<file path="config.mk">
export PLATFORM = asap7
export DESIGN_NAME = seg_scan_mux
export DESIGN_NICKNAME = d
export VERILOG_FILES = /design/src/rtl/seg_scan_mux.sv
export SDC_FILE = /design/constraint.sdc
export NUM_CORES = 1
export LEC_CHECK = 0
export ABC_CLOCK_PERIOD_IN_PS = 320
export CAP_MARGIN = 10
export CORE_MARGIN = 0.75
export CORE_UTILIZATION = 40
export CORNER = BC
export CTS_CLUSTER_DIAMETER = 10
export DETAILED_ROUTE_END_ITERATION = 10
export DONT_BUFFER_PORTS = 1
export PLACE_DENSITY = 0.61
export SYNTH_ARGS = -nofsm -noshare
export SYNTH_HDL_FRONTEND = slang
export SYNTH_SLANG_ARGS = --single-unit
</file>
<file path="constraint.sdc">
# times in ps, capacitances in fF
create_clock -name clk -period 320 [get_ports clk]
set_input_delay 16 -clock clk [delete_from_list [all_inputs] [get_ports clk]]
set_output_delay 16 -clock clk [all_outputs]
set_load 2 [all_outputs]
</file>
<file path="src/rtl/seg_scan_mux.sv">
// seg_scan_mux: four-digit common-anode 7-segment scanner for the stopwatch.
// Each digit owns a DIV-clock slot. The first BLANK clocks of a slot keep all
// anodes off so that the previous digit's pattern cannot ghost. The digit
// patterns and dot are captured once per frame so a frame is never torn.
// Every output is registered, so there is no combinational path from input to output.
module seg_scan_mux #(
    parameter int DIV       = 100000,
    parameter int BLANK     = 1000,
    parameter int DOT_DIGIT = 2
) (
    input  logic       clk,
    input  logic       clr,
    input  logic [6:0] seg1,
    input  logic [6:0] seg2,
    input  logic [6:0] seg3,
    input  logic [6:0] seg4,
    input  logic       dot,
    input  logic       lt,
    output logic [3:0] an,
    output logic [6:0] seg,
    output logic       dp,
    output logic       frame
);

    localparam int             CW       = $clog2(DIV);
    localparam logic [CW-1:0]  CNT_LAST = CW'(DIV - 1);
    localparam logic [CW-1:0]  CNT_ONE  = CW'(1);
    localparam logic [CW-1:0]  BLANK_C  = CW'(BLANK);
    localparam logic [1:0]     DOT_K    = 2'(DOT_DIGIT);

    logic [1:0]    r_idx;
    logic [CW-1:0] r_cnt;
    logic [6:0]    r_snap [4];   // indexed by anode number: [3] = leftmost
    logic          r_snap_dot;

    logic [3:0]    r_an;
    logic [6:0]    r_seg;
    logic          r_dp;
    logic          r_frame;

    logic [1:0]    w_k;
    logic          w_frame;
    logic [3:0]    w_an;
    logic [6:0]    w_seg;
    logic          w_dp;

    // Slot timing: cnt walks 0..DIV-1 inside a slot, then idx moves to the next digit.
    // NOTE: sequential state is always assigned with <= so every register samples pre-edge values.
    always_ff @(posedge clk) begin
        if (clr) begin
            r_idx <= 2'd0;
            r_cnt <= '0;
        end else if (r_cnt == CNT_LAST) begin
            r_cnt <= '0;
            r_idx <= r_idx + 2'd1;
        end else begin
            r_cnt <= r_cnt + CNT_ONE;
        end
    end

    // Frame snapshot: inputs are captured only at the very start of slot 0.
    // NOTE: the snapshot array is reset explicitly so a freshly cleared display shows all segments off.
    always_ff @(posedge clk) begin
        if (clr) begin
            for (int i = 0; i < 4; i++) r_snap[i] <= 7'h7F;
            r_snap_dot <= 1'b0;
        end else if (w_frame) begin
            r_snap[3]  <= seg1;
            r_snap[2]  <= seg2;
            r_snap[1]  <= seg3;
            r_snap[0]  <= seg4;
            r_snap_dot <= dot;
        end
    end

    // Next display value from the current slot position, snapshot and lamp test.
    // NOTE: every comb output gets a default first so no latch can be inferred.
    always_comb begin
        w_k     = 2'd3 - r_idx;
        w_frame = (r_idx == 2'd0) && (r_cnt == '0);
        w_an    = 4'hF;
        w_seg   = 7'h7F;
        w_dp    = 1'b1;
        if (r_cnt >= BLANK_C) begin
            w_an = ~(4'b0001 << w_k);
            if (lt) begin
                w_seg = 7'h00;
                w_dp  = 1'b0;
            end else begin
                w_seg = r_snap[w_k];
                w_dp  = ~(r_snap_dot && (w_k == DOT_K));
            end
        end
    end

    // Output register: one cycle behind the slot position, glitch-free at the pins.
    always_ff @(posedge clk) begin
        if (clr) begin
            r_an    <= 4'hF;
            r_seg   <= 7'h7F;
            r_dp    <= 1'b1;
            r_frame <= 1'b0;
        end else begin
            r_an    <= w_an;
            r_seg   <= w_seg;
            r_dp    <= w_dp;
            r_frame <= w_frame;
        end
    end

    assign an    = r_an;
    assign seg   = r_seg;
    assign dp    = r_dp;
    assign frame = r_frame;

endmodule

</file>
==> results of run 1 <==
## cells in the final DEF (no fill, tap or decap), types with 5 or more instances in the layout
master,n
DFFHQNx1,61
AOI22x1,28
OR2x2,7
INVx1,55
NAND2x1,10
XOR2x2,5
AO21x1,17
AND3x1,14
OR3x1,12
BUFx2,103
OR4x1,5
AND2x2,8
OA211x2,9
OAI21x1,16
## state kept, by name, indices dropped and copies added (netlist names)
signal / flops
r_snap: 28
r_cnt: 17
seg: 7
an: 4
r_idx: 2
dp: 1
frame: 1
r_snap_dot: 1
## metrics by stage
stage / power (uW) / hold WS, ps
3_3_place_gp: 384 / 18.7
4_1_cts: 602 / 2.02
2_1_floorplan: 383 / 18.4
3_5_place_dp: 384 / 18.9
5_1_grt: 618 / 0.884
6_report: 600 / 3.25
## routing by layer
layer | track usage, % | vias up | part of all wire [%]
M3 | 13.7 | 127 | 47
M5 | 2.35 | 0 | 2.7
M2 | 16.1 | 1366 | 41
M4 | 3.29 | 31 | 9.2
M6 | 0 | 0 | 0
M7 | 0 | - | 0
M1 | - | 1117 | -
## cell usage after synthesis (all sizes together)
cell    number  share of area, %
AND4         4               1.1
DFFHQN      61                47
NOR3         1              0.42
AOI21        1              0.31
OA21         1              0.27
XOR2         5               2.1
OR2          8               1.9
OA211        9               2.8
NAND2       10               2.3
AO22         1              0.34
AOI22       28                11
OR5          3              0.92
BUF         15               4.3
INV         55               6.3
OR3         14               3.3
OR4          5               1.3
NAND3        1              0.42
AND3        14               3.2
AO21        17               3.9
AND2         9               2.2
XNOR2        1              0.42
OAI21       16               4.9
## worst max-delay path by stage
stage,slack [ps],start,cells past startpoint,to
2_1_floorplan,123,r_cnt[3]$_SDFF_PP0_,6,r_cnt[8]$_SDFF_PP0_
3_3_place_gp,98,r_cnt[0]$_SDFF_PP0_,4,r_cnt[15]$_SDFF_PP0_
3_5_place_dp,96,r_cnt[3]$_SDFF_PP0_,4,r_cnt[15]$_SDFF_PP0_
4_1_cts,90,r_cnt[13]$_SDFF_PP0_,6,r_snap_dot$_SDFFE_PP0P_
5_1_grt,81,r_cnt[13]$_SDFF_PP0_,6,r_snap_dot$_SDFFE_PP0P_
6_report,86,r_cnt[13]$_SDFF_PP0_,6,r_snap[2][3]$_SDFFCE_PN1P_
## report_power, final
group | switching, uW | internal (uW)
registers | 13.5 | 307
logic | 38.2 | 44.4
clock network | 98.9 | 98.3
## cell type report
type,count,area (um^2)
Inverter,55,2.41
Tap cell,70,2.04
Multi-Input combinational cell,148,16.3
Timing Repair Buffer,94,6.90
Fill cell,483,44.9
Sequential cell,61,17.8
Clock buffer,15,1.46
## cells by family after synthesis
group	after synthesis	share of synthesized area, %
buffers and inverters	70	10.6
xor gates and xnor gates	6	2.52
and+or+nand+nor	69	17.1
AOI/OAI and AO/OA	73	23.2
DFF	61	46.6
## worst reg2reg max path, delay by kind of cell (launching register included)
kind	cells	stage delay, ps
AO/OA/AOI/OAI	2	47
buffers and inverters	2	59
flip-flops	1	52
AND/OR/NAND/NOR	2	68
==> results.tsv, run 1 <==
metric	value	unit
cts-stage hold buffer count	91	
Clock Latency Late Sink	44	ps
Initial Util	41.5	%
Inst Count DP	337	
status	completed	
Util after Layout	51.1	%
Static Leak	0.0289	uW
register area share after synthesis	46.6	%
syn nets	311	
M2 WL	277	um
layout cell share with drive strength beyond 1	38.9	%
I/O Buffers	0	
setup bufs post-CTS	0	
Initial DRC Count	72	
Peak VDD IR	0.00291	V
unrepaired setup endpoints after global routing	no	
setup slack after layout	86.3	ps
final hold viol count	0	
M4 Wirelength	62	um
post-DP HPWL	444	um
worst-path cell chain	AND4x1 -> AND4x1 -> AOI21x1 -> BUFx3 -> AOI22x1 -> BUFx2	
ant diodes	0	
Mapped Cells	279	
fin crit period	234	ps
Hold Path Sink	dp$_SDFF_PP1_	
grt ovf	0	
final instance area	46.9	um^2
Resize count post-CTS	0	
die height	11.3	um
worst relative slew slack	67.2	%
first-pass GRT wire length	1170	um
Max Fanout on Critical Path	29	
CTS clock-pin slew for the worst setup and hold paths	22	ps
Setup Skew	3.53	ps
HP Class	input port to flop	
Unique masters post-synth	28	
post-route setup TNS	0	ps
pre-CTS WS	96.0	ps
CP startpoint kind	flop	
Clock Tree Root	BUFx2	
Max clock buf depth	2	
I/O Pins	45	
CP Buf/Inv Count	2	
Routed Antenna Nets	0	
Syn. warnings	1	
synthesis-to-layout area growth	23.0	%
Tcrit/Tclk final	73.0	%
H-tree depth	3	
R2R cell count	6	
GRT Total Usage	7.23	%
slowest CP cell	DFFHQNx1	
CP arrival	271	ps
Via density	5.96	
CP top delay family	simple AND/OR/NAND/NOR gates	
Die X-Extent	11.3	um
number of global-route vias before repair	2728	
Critical R2R Launch	r_cnt[13]$_SDFF_PP0_	
Mean Syn Cell Area	0.137	um^2
WL M3	320	um
pins over their slew limit	0	
DRC viols	0	
Placed Area	38.8	um^2
R2R Setup Slk	86	ps
Least-Margin Pin Slew	105	ps
Post-Syn Area	38.2	um^2
Die Area	127	um^2
TritonCTS clock tree	done	
router iterations before antenna repair	4	
crit-path most repeated cell	AND4x1	
# rows	35	
CP Capture Type	flop	
largest net degree at the start of global routing	30	
core area	91.9	um^2
RR Endpoint	r_snap[2][3]$_SDFFCE_PN1P_	
Req. time, crit path	357	ps
Yosys reg bits	61	
clock sink count	61	
Hold Path Origin	lt	
CP max stage delay	52	ps
pwr dens	12800	nW/um^2
Layout Nets	401	
routed len/inst	1.53	um
Cell Count, Final, Fillers Out	443	
routability congestion estimate	0.527	
Final setup viols	0	
max_cap viols	0	
critical path type	flop to flop	
WL final	677	um
Worst Hold Depth	3	
via count	2641	
Max Clk Rate	4280	MHz
TritonCTS buffer count	9	
No activity file was read; power rests on OpenSTA's default activity.
==> inputs of run 2 (changes only) <==
- ABC_CLOCK_PERIOD_IN_PS: 320 -> 199
- PLACE_DENSITY: 0.61 -> 0.63
- clock period: 320 -> 199 ps (I/O delays scaled with it)
==> run 2 against run 1 <==
Register-to-register slack worse by 83 ps. Global-route usage is 0.095 points lower. Sequential power is 60% higher. Die area stayed put. Combinational power is 84% higher. Clock power is 32% higher. Cell count is 10% higher. Design area is 7.3% higher. Hold slack worse by 1.9 ps. Power is 55% higher. Critical path type unchanged.
==> results.tsv, run 2 (synthesis gave the netlist of run 1 again) <==
metric	value	unit
Critical R2R Launch	r_cnt[2]$_SDFF_PP0_	
CP arrival	240	ps
TritonCTS clock tree	done	
I/O Pins	45	
WL M3	340	um
routability congestion estimate	0.531	
router iterations before antenna repair	3	
Initial Util	41.5	%
worst hold slack	1.31	ps
Final setup viols	0	
Routed Antenna Nets	0	
Clock Tree Root	BUFx2	
status	completed	
I/O Buffers	0	
Req. time, crit path	243	ps
Initial DRC Count	32	
commonest non-fill, non-tap cell in the layout	BUFx2	
HP Class	input port to flop	
Max clock buf depth	2	
R2R cell count	6	
Die Area	127	um^2
number of global-route vias before repair	2706	
clock sink count	61	
layout cell share with drive strength beyond 1	45.5	%
die height	11.3	um
critical path type	flop to flop	
Layout Nets	447	
Peak VDD IR	0.00525	V
max reg flops	28	
Least-Margin Pin Slew	78.3	ps
core area	91.9	um^2
M4 Wirelength	47	um
# rows	35	
pins over their slew limit	0	
TritonCTS buffer count	9	
first-pass GRT wire length	1150	um
Largest Register	r_snap	
routed len/inst	1.46	um
post-DP HPWL	463	um
CTS clock-pin slew for the worst setup and hold paths	22	ps
largest net degree at the start of global routing	27	
Die X-Extent	11.3	um
fillers	484	
GRT Total Usage	7.14	%
pwr dens	18400	nW/um^2
Max Clk Rate	5100	MHz
grt ovf	0	
Max Fanout on Critical Path	13	
H-tree depth	3	
worst relative slew slack	75.5	%
setup bufs post-CTS	0	
Setup Skew	3.23	ps
CP startpoint kind	flop	
CP Capture Type	flop	
Util after Layout	54.8	%
WL final	711	um
R2R Setup Slk	3	ps
overall power	929	uW
unrepaired setup endpoints after global routing	no	
synthesis-to-layout area growth	32.0	%
post-route setup TNS	0	ps
Hold Path Origin	clr	
fin crit period	196	ps
final hold viol count	0	
M2 WL	296	um
max_cap viols	0	
Clock Latency Late Sink	44	ps
Hold Path Sink	seg[0]$_SDFF_PP1_	
Via density	5.88	
Static Leak	0.0324	uW
pre-CTS WS	9.05	ps
DRC viols	0	
Critical Path Source	r_cnt[2]$_SDFF_PP0_	
ant diodes	0	
RR Endpoint	r_snap[3][0]$_SDFFCE_PN1P_	
Worst Hold Depth	2	
via count	2869	
setup slack after layout	3.05	ps
leading cell types in the layout, fill and taps excluded	128 x BUFx2, 61 x DFFHQNx1, 55 x INVx1, 28 x AOI22x1, 20 x BUFx3	
Tcrit/Tclk final	98.5	%
[run 2: cell count changes in the layout (fill, tap and decap cells not counted), sizes merged]
cell  before  now
INV       55   56
BUF      109  153
[run 2: power breakdown]
part,internal [uW],total [uW],switching (uW)
clock network,105,261,157
logic,85.3,152,67.0
registers,494,515,21.1
total,684,929,245
[run 2: timing repair]
item                                   CTS  global route
resized for setup                        0             0
endpoints found under the hold margin   44            17
hold buffers                           101            17
[run 2: routing by layer]
layer | part of all wire [%] | track usage [%]
M2 | 42 | 16.8
M3 | 48 | 12.8
M4 | 6.6 | 2.62
M5 | 3.8 | 2.95
M6 | 0 | 0
M7 | 0 | 0
[run 2: area by class of cell]
type                    count  area (um^2)  area share, %
multi-input cells         148         16.3           32.4
clock buffers              13         1.08           2.14
inverters                  55         2.41           4.78
flip-flops and latches     61         17.8           35.3
clock inverters             1       0.0729          0.145
repair buffers            140         10.6           21.1
well taps                  70         2.04           4.05
[run 2: worst max path at each step]
stage / end / slack (ps) / cells past startpoint
3_3_place_gp: r_idx[1]$_SDFFE_PP0P_ / 13 / 5
5_1_grt: r_snap[2][2]$_SDFFCE_PN1P_ / 0.3 / 6
6_report: r_snap[3][0]$_SDFFCE_PN1P_ / 3 / 6
3_5_place_dp: r_idx[1]$_SDFFE_PP0P_ / 9 / 5
4_1_cts: r_snap[2][1]$_SDFFCE_PN1P_ / 5 / 6
2_1_floorplan: r_cnt[8]$_SDFF_PP0_ / 2 / 6
[run 2: critical path, stage by stage, from the launching register on]
cell      delay [ps]
DFFHQNx1          49
AND4x2            29
AND4x1            29
AND3x1            28
BUFx3             30
AOI22x1           11
BUFx2             16
[run 2: per-stage QoR]
step,instances,instance area [um^2]
after CTS,471,49.1
final,488,50.4
after global routing,488,50.4
after global placement,356,40.6
after floorplan,279,38.2
after detailed placement,356,40.6
==> inputs of run 3 (changes only) <==
- ABC_CLOCK_PERIOD_IN_PS: 199 -> 200
- PLACE_DENSITY: 0.63 -> 0.61
- clock period: 199 -> 200 ps (I/O delays scaled with it)
==> run 3 against run 2 <==
Clock power up 38%. Sequential share of layout area down 0.90 points. Largest power group unchanged. Largest cell class unchanged. Critical path depth unchanged. Highest routed layer unchanged. Critical endpoint is now r_snap[3][1]$_SDFFCE_PN1P_. Flip-flop and latch count unchanged. Critical path type unchanged.
==> results.tsv, run 3 (synthesis gave the netlist of run 1 again) <==
metric	value	unit
TritonCTS buffer count	9	
Req. time, crit path	240	ps
Setup Skew	3.97	ps
max reg flops	28	
CP startpoint kind	flop	
router iterations before antenna repair	3	
WL M3	370	um
Clock Tree Root	BUFx2	
worst relative slew slack	79.2	%
core area	91.9	um^2
Least-Margin Pin Slew	66.7	ps
Max Fanout on Critical Path	19	
first-pass GRT wire length	1190	um
max_cap viols	0	
CP arrival	232	ps
clock sink count	61	
pwr dens	19800	nW/um^2
Max Clk Rate	5200	MHz
grt ovf	0	
I/O Pins	45	
leading cell types in the layout, fill and taps excluded	132 x BUFx2, 61 x DFFHQNx1, 54 x INVx1, 28 x AOI22x1, 18 x BUFx3	
# rows	35	
unrepaired setup endpoints after global routing	no	
layout cell share with drive strength beyond 1	46.5	%
Hold Path Origin	dot	
CTS clock-pin slew for the worst setup and hold paths	30	ps
M4 Wirelength	42	um
number of global-route vias before repair	2775	
critical path type	flop to flop	
TritonCTS clock tree	done	
Multi-input gate area	16.3	um^2
Static Leak	0.0333	uW
final hold viol count	0	
DRC viols	0	
Initial Util	41.5	%
Tcrit/Tclk final	96.2	%
Initial DRC Count	75	
status	completed	
synthesis-to-layout area growth	35.4	%
Peak VDD IR	0.00785	V
M2 WL	312	um
die height	11.3	um
largest net degree at the start of global routing	27	
overall power	1030	uW
Util after Layout	56.3	%
Die X-Extent	11.3	um
setup bufs post-CTS	0	
routed len/inst	1.51	um
flip-flop and latch area	17.8	um^2
Max clock buf depth	2	
H-tree depth	3	
Critical R2R Launch	r_cnt[3]$_SDFF_PP0_	
Final setup viols	0	
routability congestion estimate	0.521	
via count	2895	
Largest Register	r_snap	
pins over their slew limit	0	
HP Class	input port to flop	
Layout Nets	451	
commonest non-fill, non-tap cell in the layout	BUFx2	
ant diodes	0	
post-DP HPWL	459	um
WL final	745	um
Clock Latency Late Sink	47	ps
GRT Total Usage	7.35	%
Via density	5.86	
fin crit period	192	ps
Die Area	127	um^2
CP Capture Type	flop	
I/O Buffers	0	
fillers	472	
Routed Antenna Nets	0	
post-route setup TNS	0	ps
Critical Path Source	r_cnt[3]$_SDFF_PP0_	
run 3: changes by cell type in the layout (fill, tap and decap cells not counted), sizes merged:
cell and change:
INV +3, CKINVDC +2, BUF +1
run 3: stage by stage:
step	setup WS [ps]	hold slack (ps)	instances	cell area [um^2]
global placement	13.1	12.8	355	40.6
finish	7.58	8.15	494	51.7
CTS	8.93	-5.37	472	50.1
global route	1.16	6.11	494	51.7
floorplan	3.30	12.4	279	38.2
detailed placement	10.2	12.9	355	40.6
run 3: final timing paths:
check	endpoint	slack, ps	cells after the start
max	r_snap[3][1]$_SDFFCE_PN1P_	8	6
min	r_snap_dot$_SDFFE_PP0P_	8	5
max reg2reg	r_snap[3][1]$_SDFFCE_PN1P_	8	6
min reg2reg	r_snap[2][3]$_SDFFCE_PN1P_	48	2
run 3: cell type report:
type | instances | share of cell area, %
Clock inverter | 6 | 1.98
Multi-Input combinational cell | 148 | 31.6
Inverter | 55 | 4.68
Tap cell | 70 | 3.95
Sequential cell | 61 | 34.4
Clock buffer | 10 | 2.12
Timing Repair Buffer | 144 | 21.2
run 3: report_power, final:
part	switching, uW	leakage (uW)	total [uW]	internal (uW)
Combinational	67.5	0.0233	153	85.8
Clock	207	0.00133	359	152
Sequential	21.3	0.00867	513	492
run 3: metal layers:
layer  track usage [%]  share of wire [%]  up-vias
M7                   0                  0        -
M4                2.29                5.6       30
M5                2.75                2.6        0
M2                17.0                 42     1550
M3                14.0                 50       97
M1                   -                  -     1218
M6                   0                  0        0
run 3: worst max-delay path, cell delays in order (launching register included):
cell      delay (ps)
DFFHQNx1          52
AND4x2            29
AND4x1            29
AOI21x1           13
BUFx6f            25
AOI22x1           15
BUFx2             16
run 3: timing repair:
item,CTS,global route
endpoints found under the setup margin,0,1
gates resized for setup,0,1
endpoints found under the hold margin,46,22
hold buffers,101,22
